### src/rtl/enemy_hit_tracker.sv
// Per-frame collision, lifeforce and score manager for N enemy ships and the player.
// Overlaps are latched during the scan and committed once per frame on i_animate.
module enemy_hit_tracker #(
  parameter int N_ENEMY        = 4,
  parameter int RESPAWN_FRAMES = 120,
  parameter int LIVES          = 3,
  parameter int INVULN_FRAMES  = 60,
  parameter int POINTS         = 10,
  parameter int SCORE_W        = 16
) (
  input  logic               i_clk,
  input  logic               i_rst_n,
  input  logic               i_pix_stb,
  input  logic               i_animate,
  input  logic               i_paused,
  input  logic               i_pbullet,
  input  logic               i_player_px,
  input  logic               i_ebullet,
  input  logic [N_ENEMY-1:0] i_enemy_px,
  output logic [N_ENEMY-1:0] o_alive,
  output logic               o_bullet_kill,
  output logic               o_player_hit,
  output logic [2:0]         o_lives,
  output logic [SCORE_W-1:0] o_score,
  output logic               o_game_over
);

  typedef enum logic {ST_PLAY, ST_GAME_OVER} state_t;

  localparam logic [7:0]         RESP_INIT   = 8'(RESPAWN_FRAMES);
  localparam logic [7:0]         INVULN_INIT = 8'(INVULN_FRAMES);
  localparam logic [2:0]         LIVES_INIT  = 3'(LIVES);
  localparam int                 SUM_W       = SCORE_W + 33;
  localparam logic [SCORE_W-1:0] SCORE_MAX   = {SCORE_W{1'b1}};

  state_t               state_reg, state_next;
  logic [N_ENEMY-1:0]   pend_e_reg, pend_e_next;
  logic [N_ENEMY-1:0]   alive_reg, alive_next;
  logic [7:0]           resp_reg  [N_ENEMY];
  logic [7:0]           resp_next [N_ENEMY];
  logic                 pend_p_reg, pend_p_next;
  logic [7:0]           invuln_reg, invuln_next;
  logic [2:0]           lives_reg, lives_next;
  logic [SCORE_W-1:0]   score_reg, score_next;
  logic                 kill_reg, kill_next;

  logic                 sample_en;
  logic                 commit_en;
  logic [4:0]           hit_cnt;
  logic [31:0]          add_pts;
  logic [SUM_W-1:0]     score_sum;

  // A sample coincident with the frame strobe is dropped; the strobe always clears pending flags.
  assign sample_en = (state_reg == ST_PLAY) & i_pix_stb & ~i_animate;
  assign commit_en = i_animate & (state_reg == ST_PLAY) & ~i_paused;

  genvar gi;
  generate
    for (gi = 0; gi < N_ENEMY; gi++) begin : g_enemy
      assign pend_e_next[gi] = i_animate ? 1'b0
                             : (pend_e_reg[gi] | (sample_en & i_pbullet & i_enemy_px[gi] & alive_reg[gi]));

      always_comb begin
        alive_next[gi] = alive_reg[gi];
        resp_next[gi]  = resp_reg[gi];
        if (commit_en) begin
          if (pend_e_reg[gi]) begin
            alive_next[gi] = 1'b0;
            resp_next[gi]  = RESP_INIT;
          end else if (!alive_reg[gi] && resp_reg[gi] != 8'd0) begin
            resp_next[gi] = resp_reg[gi] - 8'd1;
            if (resp_reg[gi] == 8'd1) alive_next[gi] = 1'b1;
          end
        end
      end
    end
  endgenerate

  always_comb begin
    hit_cnt = 5'd0;
    for (int k = 0; k < N_ENEMY; k++) hit_cnt = hit_cnt + 5'(pend_e_reg[k]);
  end

  assign add_pts   = 32'(POINTS) * 32'(hit_cnt);
  assign score_sum = SUM_W'(score_reg) + SUM_W'(add_pts);

  always_comb begin
    state_next  = state_reg;
    score_next  = score_reg;
    lives_next  = lives_reg;
    invuln_next = invuln_reg;
    kill_next   = 1'b0;
    pend_p_next = pend_p_reg;

    if (i_animate)
      pend_p_next = 1'b0;
    else if (sample_en && i_ebullet && i_player_px && invuln_reg == 8'd0)
      pend_p_next = 1'b1;

    if (commit_en) begin
      kill_next  = |pend_e_reg;
      score_next = (score_sum > SUM_W'(SCORE_MAX)) ? SCORE_MAX : score_sum[SCORE_W-1:0];
      if (pend_p_reg) begin
        lives_next  = (lives_reg == 3'd0) ? 3'd0 : lives_reg - 3'd1;
        invuln_next = INVULN_INIT;
        if (lives_reg <= 3'd1) state_next = ST_GAME_OVER;
      end else if (invuln_reg != 8'd0) begin
        invuln_next = invuln_reg - 8'd1;
      end
    end
  end

  always_ff @(posedge i_clk) begin
    if (!i_rst_n) begin
      state_reg  <= ST_PLAY;
      pend_e_reg <= '0;
      alive_reg  <= '1;
      pend_p_reg <= 1'b0;
      invuln_reg <= 8'd0;
      lives_reg  <= LIVES_INIT;
      score_reg  <= '0;
      kill_reg   <= 1'b0;
      for (int k = 0; k < N_ENEMY; k++) resp_reg[k] <= 8'd0;
    end else begin
      state_reg  <= state_next;
      pend_e_reg <= pend_e_next;
      alive_reg  <= alive_next;
      pend_p_reg <= pend_p_next;
      invuln_reg <= invuln_next;
      lives_reg  <= lives_next;
      score_reg  <= score_next;
      kill_reg   <= kill_next;
      for (int k = 0; k < N_ENEMY; k++) resp_reg[k] <= resp_next[k];
    end
  end

  assign o_alive       = alive_reg;
  assign o_bullet_kill = kill_reg;
  assign o_player_hit  = (invuln_reg != 8'd0);
  assign o_lives       = lives_reg;
  assign o_score       = score_reg;
  assign o_game_over   = (state_reg == ST_GAME_OVER);

endmodule

### config.mk
export PLATFORM = asap7
export DESIGN_NAME = enemy_hit_tracker
export DESIGN_NICKNAME = d
export VERILOG_FILES = /design/src/rtl/enemy_hit_tracker.sv
export SDC_FILE = /design/constraint.sdc
export NUM_CORES = 1
export LEC_CHECK = 0
export BUFFER_PORTS_ARGS = -buffer_cell BUFx2_ASAP7_75t_R
export CAP_MARGIN = 20
export CORE_ASPECT_RATIO = 0.9
export CORE_MARGIN = 1
export CORE_UTILIZATION = 54
export CORNER = BC
export CTS_CLUSTER_SIZE = 30
export DETAILED_ROUTE_END_ITERATION = 10
export PLACE_DENSITY = 0.85
export SLEW_MARGIN = 15
export SYNTH_ARGS = -nofsm -noshare
export SYNTH_HDL_FRONTEND = slang
export SYNTH_SLANG_ARGS = --single-unit
### constraint.sdc
# times in ps, capacitances in fF
create_clock -name i_clk -period 370 [get_ports i_clk]
set_clock_uncertainty 20 [all_clocks]
set_input_delay 18.5 -clock i_clk [delete_from_list [all_inputs] [get_ports i_clk]]
set_output_delay 18.5 -clock i_clk [all_outputs]
set_load 10 [all_outputs]
==> out/results.txt, run 1 <==
Skew-Pair Late Insertion Delay: 47 ps
CTS Sinks: 70
Req. time, crit path: 396 ps
Final setup viols: 0
CTS Buf Count: 9
Type of the most critical hold path: in2reg
Most frequent cell after synthesis: DFFHQNx1
Number of top-level pins: 38
CP max FO: 4
Yosys cell types: 37
Layout area overhead: 15.50%
Top cell type's share of synthesized area: 36.83%
Slew headroom: 45.66%
Buf/Inv on CP: 2
H-tree depth: 3
Share of post-route cells with drive strength above 1: 46.72%
Iter 0 DRT Violations: 154
Final hold viol count: 0
Pre-Repair DR Iteration Count: 4
CP max stage cell: FAx1
Synthesized net count: 435
M3 Wirelength: 490 um
Wire length of the first global-routing pass: 1669 um
Top cells by count, synth: 70 x DFFHQNx1, 44 x OA21x2, 40 x INVx1
Fin area: 64.01 sq um
Routed WL: 997 um
DR vias/cell: 7.100
Starting Density: 55.13%
Largest net degree at the start of global routing: 63
Die height: 11.61 um
CTS max path bufs: 2
Status: completed
Vias in the first global route: 3786
Top Family by Delay on Critical Path: compound AO/OA/AOI/OAI gates
Top post-synthesis cells by area: DFFHQNx1 37%, OA21x2 8.1%, XNOR2x2 8.1%
Avg WL per Cell: 1.787 um
Syn Area/Cell: 0.1319 sq um
GRT Total Usage: 8.524%
GPL Wtd Cong: 0.5952
Vias: 3962
Antenna cell count: 0
CTS clk-pin slew, worst paths: 17 ps
Final setup TNS: 0 ps
Layout Nets: 498
Setup crit end kind: flop
FP Rows: 35
Hold_ws: 1.978 ps
Core box area: 100.5 sq um
Slew @ Worst Pin: 173.9 ps
RSZ-0062 raised after global routing: false
Critical Setup Path Class: reg2reg
Root Buffer: BUFx4
Max Slew Vio Count: 0
Mapped Area: 55.42 sq um
CP max stage delay: 50 ps
Synth Register Bits: 70
Final std cells w/o fill: 558
Syn Inst Count: 420
Die area: 147.2 sq um
Top_reg_cell synth: DFFHQNx1
Tmin final: 357.2 ps
Startpoint types: flop
Cell Chain, Critical Path: FAx1 > BUFx3 > NAND2x2 > XNOR2x2 > FAx1 > INVx1 > OA211x2 > AO221x2 > OA21x2 > OR3x1 > XNOR2x1 > OA21x2
Global route overflow: 0
Static Leak: 45.70 nW
Tcrit/Tclk final: 96.53%
Post-detail-place hpwl: 713.5 um
Placed insts: 519
# fillers: 491
Largest register FFs: 32
Post-synthesis sequential area ratio: 36.83%
CTS tree: done
Antenna Nets Post-Route: 0
Chip width: 12.68 um
WP data arrival: 383 ps
Yosys warning total: 1
VDD IR max: 0.005657 V
Dominant cell type by area after synthesis: DFFHQNx1
PD cells: 13370 mW/mm^2
Port bufs: 37
Fmax: 2800 MHz
Placed Area: 59.46 sq um
M4 WL post-DR: 86 um
WL M2: 394 um
Asr flop ratio synth: 0%
Max-cap viol count: 0
Post-layout util: 63.67%
DRC errors left: 0
==> power by group <==
| group | internal (mW) | switching [mW] |
|---|---|---|
| clock | 0.198 | 0.109 |
| combinational | 0.101 | 0.122 |
| sequential | 0.310 | 0.0169 |
| total | 0.608 | 0.248 |
==> layout make-up <==
type	count	area [sq um]	area share, %
sequential	70	20.44	31.94
inverter	47	2.202	3.440
clock inverter	1	0.07290	0.1139
tap	70	2.041	3.189
timing repair buffer	67	5.088	7.950
multi-input combinational	288	31.46	49.16
clock buffer	15	2.697	4.214
==> per-stage QoR <==
step | power [mW] | setup slack (ps)
finish | 0.8559 | 12.84
global route | 0.8750 | 0.8557
CTS | 0.8562 | 11.98
detailed placement | 0.5543 | -26.92
global placement | 0.5515 | -18.77
floorplan | 0.5283 | -16.10
==> worst paths after layout <==
| path | start | to | slack (ps) | cells past startpoint |
|---|---|---|---|---|
| hold / removal | i_paused | o_score[2] | 2 | 4 |
| hold reg to reg | invuln_reg[7] | invuln_reg[7] | 24 | 2 |
| setup reg to reg | pend_e_reg[1] | o_score[5] | 13 | 12 |
| setup / recovery | pend_e_reg[1] | o_score[5] | 13 | 12 |
==> placed cells by master (no fill, tap or decap), drive strengths merged, types with 21 or more instances in the layout <==
cell    count
AND3       28
OA21       44
INV        48
AO21       21
DFFHQN     70
AND4       25
BUF        82
OA211      25
AND2       28
XNOR2      34
==> timing repair <==
action                     4_1_cts  5_1_grt
hold endpoints to repair         5        0
resized for setup                0        0
setup buffers                    3        0
hold buffers                    20        0
pin swaps                        1        1
setup endpoints to repair       11       10
==> per-layer routing <==
layer	vias up	track usage [%]	share of wire [%]
M1	1573	-	-
M7	-	0	0
M5	0	2.352	2.5
M4	28	2.777	8.6
M6	0	0	0
M3	217	17.39	49
M2	2144	18.97	40
==> tightest hold or removal path, cell delays in order <==
cell,delay (ps)
BUFx2,11
OR3x2,23
AO21x1,19
AOI21x1,6
==> kinds of logic after synthesis <==
| group | share of synthesized area (%) |
|---|---|
| adder cells (fa/ha/maj) | 1.105 |
| AND/OR/NAND/NOR | 23.91 |
| flip-flops | 36.83 |
| XOR/XNOR | 10.31 |
| AO/OA/AOI/OAI | 21.34 |
| buffers and inverters | 6.498 |
(Power assumes the default switching activity.)
==> inputs of run 2 (changes only) <==
--- a/config.mk
+++ b/config.mk
@@ -5,14 +5,14 @@
 export SDC_FILE = /design/constraint.sdc
 export NUM_CORES = 1
 export LEC_CHECK = 0
-export BUFFER_PORTS_ARGS = -buffer_cell BUFx2_ASAP7_75t_R
 export CAP_MARGIN = 20
 export CORE_ASPECT_RATIO = 0.9
 export CORE_MARGIN = 1
-export CORE_UTILIZATION = 54
+export CORE_UTILIZATION = 57
 export CORNER = BC
 export CTS_CLUSTER_SIZE = 30
 export DETAILED_ROUTE_END_ITERATION = 10
+export DONT_BUFFER_PORTS = 1
 export PLACE_DENSITY = 0.85
 export SLEW_MARGIN = 15
 export SYNTH_ARGS = -nofsm -noshare
==> run 2 against run 1 <==
  * Combinational power shrank 5%
  * Final area shrank 3.9%
  * Routed wire length shrank 1.4%
  * Non-clock buffer count shrank 32
  * First-iteration DRC count shrank 30%
  * Sequential share of layout area grew 1.3 points
  * Via count shrank 4.3%
  * Power shrank 3.7%
  * Worst hold slack gained 2.0 ps
  * Flip-flop and latch count is the same
  * Die area shrank 4.4%
==> out/results.txt, run 2 (same netlist as run 1, synthesis figures left out) <==
Placed Area: 56.85 sq um (-4.4%)
Req. time, crit path: 389 ps (-7 ps)
Hold wc startpoint: i_ebullet
Layout Nets: 466 (-6.4%)
CTS max path bufs: 2 (unchanged)
FP Rows: 34 (-2.9%)
Vias: 3791 (-4.3%)
Largest net degree at the start of global routing: 63 (unchanged)
Routed WL: 983 um (-1.4%)
Die height: 11.35 um (-2.2%)
Iter 0 DRT Violations: 108 (-30%)
Final setup viols: 0 (unchanged)
Post-detail-place hpwl: 687.4 um (-3.7%)
Status: completed
Setup WS post-layout: 8.039 ps (-4.805 ps)
Final hold viol count: 0 (unchanged)
GRT Total Usage: 8.962% (+0.44 points)
Setup crit end kind: flop
Chip width: 12.39 um (-2.2%)
Fin area: 61.53 sq um (-3.9%)
Power consumption: 0.8246 mW (-3.7%)
Share of post-route cells with drive strength above 1: 42.98% (-3.7 points)
GPL Wtd Cong: 0.6321 (+6.2%)
Core box area: 94.68 sq um (-5.8%)
Fmax: 2763 MHz (-1.3%)
Crit path launch: pend_e_reg[1]
Commonest non-fill, non-tap cell in the layout: DFFHQNx1
Die area: 140.7 sq um (-4.4%)
Antenna Nets Post-Route: 0 (unchanged)
Hold_ws: 3.929 ps (+1.950 ps)
Commonest cells after routing, fill and taps aside: 68 x DFFHQNx1, 44 x OA21x2, 40 x INVx1
Max-cap viol count: 0 (unchanged)
Number of top-level pins: 38 (unchanged)
CTS tree: done
Worst r2r src: pend_e_reg[1]
CTS Buf Count: 9 (unchanged)
DRC errors left: 0 (unchanged)
CP max FO: 3 (-1)
CTS Sinks: 70 (unchanged)
Wire length of the first global-routing pass: 1623 um (-2.8%)
WP data arrival: 381 ps (-2 ps)
Critical Setup Path Class: reg2reg
Antenna cell count: 0 (unchanged)
PD cells: 13400 mW/mm^2 (+0.22%)
Type of the most critical hold path: in2reg
Slew headroom: 48.27% (+2.6 points)
DR vias/cell: 7.235 (+1.9%)
Slew @ Worst Pin: 165.5 ps (-8.330 ps)
Port bufs: 0 (-100%)
Startpoint types: flop
VDD IR max: 0.005017 V (-11%)
Largest register FFs: 32 (unchanged)
Layout area overhead: 11.02%
Root Buffer: BUFx2
Pre-Repair DR Iteration Count: 3 (-1)
Skew-Pair Late Insertion Delay: 48 ps (about the same)
RSZ-0062 raised after global routing: true
Global route overflow: 0 (unchanged)
Avg WL per Cell: 1.876 um (+5.0%)
Static Leak: 43.73 nW (-4.3%)
Tmin final: 362.0 ps (+4.805 ps)
Final std cells w/o fill: 524 (-6.1%)
DP Worst Slack: -28.30 ps (-1.379 ps)
Tcrit/Tclk final: 97.83% (+1.3 points)
Max Slew Vio Count: 0 (unchanged)
CTS clk-pin slew, worst paths: 27 ps (+10 ps)
H-tree depth: 3 (unchanged)
Placed insts: 481 (-7.3%)
Post-layout util: 64.98% (+1.3 points)
Starting Density: 58.53% (+3.4 points)
Final setup TNS: 0 ps (unchanged)
Vias in the first global route: 3599 (-4.9%)
==> run 2: changes by cell type in the layout (fill, tap and decap cells not counted), sizes merged <==
cell,previous run,this run
BUF,82,50
==> run 2: worst max-delay path, cell delays in order (launching register included) <==
cell,delay (ps)
DFFHQNx2,50
FAx1,58
BUFx3,24
XOR2x1,20
NOR2x1,14
FAx1,22
INVx1,11
OA211x2,27
AO221x2,29
OA21x2,24
OR3x1,25
XNOR2x1,10
OA21x2,18
==> run 2: metal layers <==
metal | routed length (um) | track usage (%) | up-vias
M1 | - | - | 1511
M2 | 367 | 19.39 | 2049
M3 | 478 | 17.74 | 189
M4 | 95 | 3.673 | 42
M5 | 42 | 3.114 | 0
M6 | 0 | 0 | 0
M7 | 0 | 0 | -
==> run 2: cell type report <==
cell class	instances	area, sq um
inverter	47	2.202
sequential	70	20.44
fill	446	33.15
multi-input combinational	288	31.46
clock buffer	15	2.508
clock inverter	1	0.07290
timing repair buffer	35	2.858
tap	68	1.983
==> run 2: final timing paths <==
kind | to | slack [ps] | cells after the start
min reg2reg | invuln_reg[7] | 25 | 2
max reg2reg | o_score[5] | 8 | 12
max | o_score[5] | 8 | 12
min | pend_p_reg | 4 | 5
==> run 2: where the power goes <==
part / switching, mW / total [mW] / internal, mW
registers: 0.0169 / 0.326 / 0.309
clock network: 0.108 / 0.289 / 0.181
logic: 0.118 / 0.210 / 0.0917
total: 0.243 / 0.825 / 0.582
==> run 2: timing repair <==
item / 4_1_cts / 5_1_grt
gates cloned: 0 / 0
setup endpoints to repair: 11 / 10
hold buffers: 22 / 0
pin swaps: 1 / 5
endpoints found under the hold margin: 70 / 0
gates resized for setup: 0 / 0
setup buffers: 2 / 3
==> inputs of run 3 (changes only) <==
--- a/config.mk
+++ b/config.mk
@@ -13,7 +13,7 @@
 export CTS_CLUSTER_SIZE = 30
 export DETAILED_ROUTE_END_ITERATION = 10
 export DONT_BUFFER_PORTS = 1
-export PLACE_DENSITY = 0.85
+export PLACE_DENSITY = 0.78
 export SLEW_MARGIN = 15
 export SYNTH_ARGS = -nofsm -noshare
 export SYNTH_HDL_FRONTEND = slang
==> run 3 against run 2 <==
  * Sequential power hardly changed
  * Combinational power about the same
  * Count of clock-buffer cells in the layout increased by 1
  * Non-clock buffer count down 1
  * Global-route usage barely moved
  * Flip-flop and latch count unchanged
  * First-iteration DRC count is 16% lower
  * Via count is 0.11% higher
  * Highest routed layer unchanged
  * Final cell count fell by 0.19%
  * Routed wire length shrank 1.7%
  * Critical path type unchanged
  * Largest power group unchanged
==> out/results.txt, run 3 (same netlist as run 1, synthesis figures left out) <==
Layout Nets: 465 (-0.21%)
Placed Area: 57.02 sq um (+0.31%)
Share of post-route cells with drive strength above 1: 42.86% (-0.13 points)
CTS max path bufs: 2 (unchanged)
Fmax: 2811 MHz (+1.8%)
Status: completed
Setup crit end kind: flop
Tmin final: 355.7 ps (-6.245 ps)
Layout area overhead: 9.997%
Clk network pwr share: 30.9% (-4.2 points)
Pre-Repair DR Iteration Count: 4 (+1)
Critical Setup Path Class: reg2reg
Final setup viols: 0 (unchanged)
CTS tree: done
Startpoint types: flop
Internal: 0.5394 mW (-7.3%)
Post-cts sizing count: 0 (unchanged)
Switch share: 30.45% (+1.0 points)
# fillers: 479 (+7.4%)
Antenna Nets Post-Route: 0 (unchanged)
Die height: 11.35 um (unchanged)
Fin area: 60.96 sq um (-0.92%)
GPL Wtd Cong: 0.5876 (-7.0%)
Routed WL: 966 um (-1.7%)
CTS Buf Count: 9 (unchanged)
Slew headroom: 50.63% (+2.4 points)
Cell Chain, Critical Path: FAx1 > BUFx3 > BUFx6f > XOR2x1 > NOR2x1 > FAx1 > INVx1 > OA211x2 > AO221x2 > OA21x2 > OR3x1 > XNOR2x1 > OA21x2
WL M2: 376 um (+2.5%)
Req. time, crit path: 389 ps (about the same)
Buf/Inv on CP: 3 (+1)
Commonest non-fill, non-tap cell in the layout: DFFHQNx1
Number of top-level pins: 38 (unchanged)
Largest net degree at the start of global routing: 63 (unchanged)
Type of the most critical hold path: in2reg
Register share of total power: 42.0% (+2.5 points)
CP max stage delay: 49 ps (-9 ps)
DR vias/cell: 7.256 (+0.30%)
M4 WL post-DR: 85 um (-11%)
Power consumption: 0.7756 mW (-5.9%)
DRC errors left: 0 (unchanged)
Worst r2r src: pend_e_reg[3]
H-tree depth: 3 (unchanged)
Antenna cell count: 0 (unchanged)
Static Leak: 42.95 nW (-1.8%)
Hold wc startpoint: i_ebullet
Max Slew Vio Count: 0 (unchanged)
WP data arrival: 375 ps (-6 ps)
Hold_ws: 3.778 ps (-0.1502 ps)
Slew @ Worst Pin: 158.0 ps (-7.575 ps)
Starting Density: 58.53% (unchanged)
Die area: 140.7 sq um (unchanged)
M3 Wirelength: 467 um (-2.3%)
Port bufs: 0 (unchanged)
GRT Total Usage: 8.945% (-0.017 points)
VDD IR max: 0.006858 V (+37%)
CTS clk-pin slew, worst paths: 26 ps (about the same)
Commonest cells after routing, fill and taps aside: 68 x DFFHQNx1, 44 x OA21x2, 40 x INVx1
Max-cap viol count: 0 (unchanged)
CP max FO: 4 (+1)
Root Buffer: BUFx2
CP max stage cell: DFFHQNx1
Largest register FFs: 32 (unchanged)
Combinational group share of total power: 27.1% (+1.7 points)
Top Family by Delay on Critical Path: compound AO/OA/AOI/OAI gates
Final hold viol count: 0 (unchanged)
FP Rows: 34 (unchanged)
Chip width: 12.39 um (unchanged)
Post-detail-place hpwl: 677.1 um (-1.5%)
Tcrit/Tclk final: 96.14% (-1.7 points)
Net switching power figure: 0.2362 mW (-2.7%)
Global route overflow: 0 (unchanged)
Crit path launch: pend_e_reg[3]
Vias: 3795 (+0.11%)
Core box area: 94.68 sq um (unchanged)
Skew-Pair Late Insertion Delay: 48 ps (about the same)
Vias in the first global route: 3561 (-1.1%)
RSZ-0062 raised after global routing: false
PD cells: 12720 mW/mm^2 (-5.1%)
CTS Sinks: 70 (unchanged)
Wire length of the first global-routing pass: 1616 um (-0.43%)
Iter 0 DRT Violations: 91 (-16%)
Avg WL per Cell: 1.847 um (-1.5%)
==> run 3: cell count changes in the layout (fill, tap and decap cells not counted), sizes merged <==
cell and change:
INV -1
==> run 3: worst reg2reg max path, stage by stage, from the launching register on <==
cell and delay [ps]:
DFFHQNx1 49, FAx1 42, BUFx3 20, BUFx6f 14, XOR2x1 19, NOR2x1 13, FAx1 24, INVx1 11
OA211x2 29, AO221x2 30, OA21x2 25, OR3x1 25, XNOR2x1 10, OA21x2 18
==> run 3: power groups by stage <==
stage,Clock (mW),Combinational (mW),Sequential (mW)
floorplan,0,0.192,0.336
global route,0.251,0.220,0.327
CTS,0.242,0.210,0.326
finish,0.240,0.210,0.326
global placement,0,0.198,0.337
detailed placement,0,0.200,0.337
==> run 3: cell type report <==
cell class | instances | area (sq um) | area share (%)
clock buffer | 16 | 2.100 | 3.444
inverter | 47 | 2.202 | 3.612
multi-input combinational | 288 | 31.46 | 51.61
sequential | 70 | 20.44 | 33.53
tap | 68 | 1.983 | 3.253
timing repair buffer | 34 | 2.770 | 4.544
==> run 3: final timing paths <==
check,end,slack (ps),depth (start not counted)
worst max-delay path,o_score[5],14,13
worst min-delay path,pend_p_reg,4,5
worst max register to register,o_score[5],14,13
worst min register to register,invuln_reg[7],25,2
==> run 3: timing repair <==
| item | CTS | global route |
|---|---|---|
| hold buffers | 22 | 0 |
| setup buffers | 2 | 0 |
| endpoints found under the hold margin | 70 | 0 |
| endpoints found under the setup margin | 11 | 0 |
==> run 3: stage by stage <==
stage | cells | utilization, % | worst slack, ps | TNS, ps
after floorplan | 420 | - | -16.10 | -106.4
after global placement | 483 | 60.22 | -25.76 | -234.4
after detailed placement | 483 | 60.22 | -35.26 | -338.9
after CTS | 523 | 64.38 | 15.72 | 0
after global routing | 523 | 64.38 | 0.4919 | 0
final | 523 | 64.38 | 14.28 | 0
==> run 3: routing by layer <==
metal	global-route usage (%)	share of wire, %
M2	19.40	39
M4	3.874	8.8
M3	17.62	48
M5	2.963	3.8
M6	0	0
M7	0	0
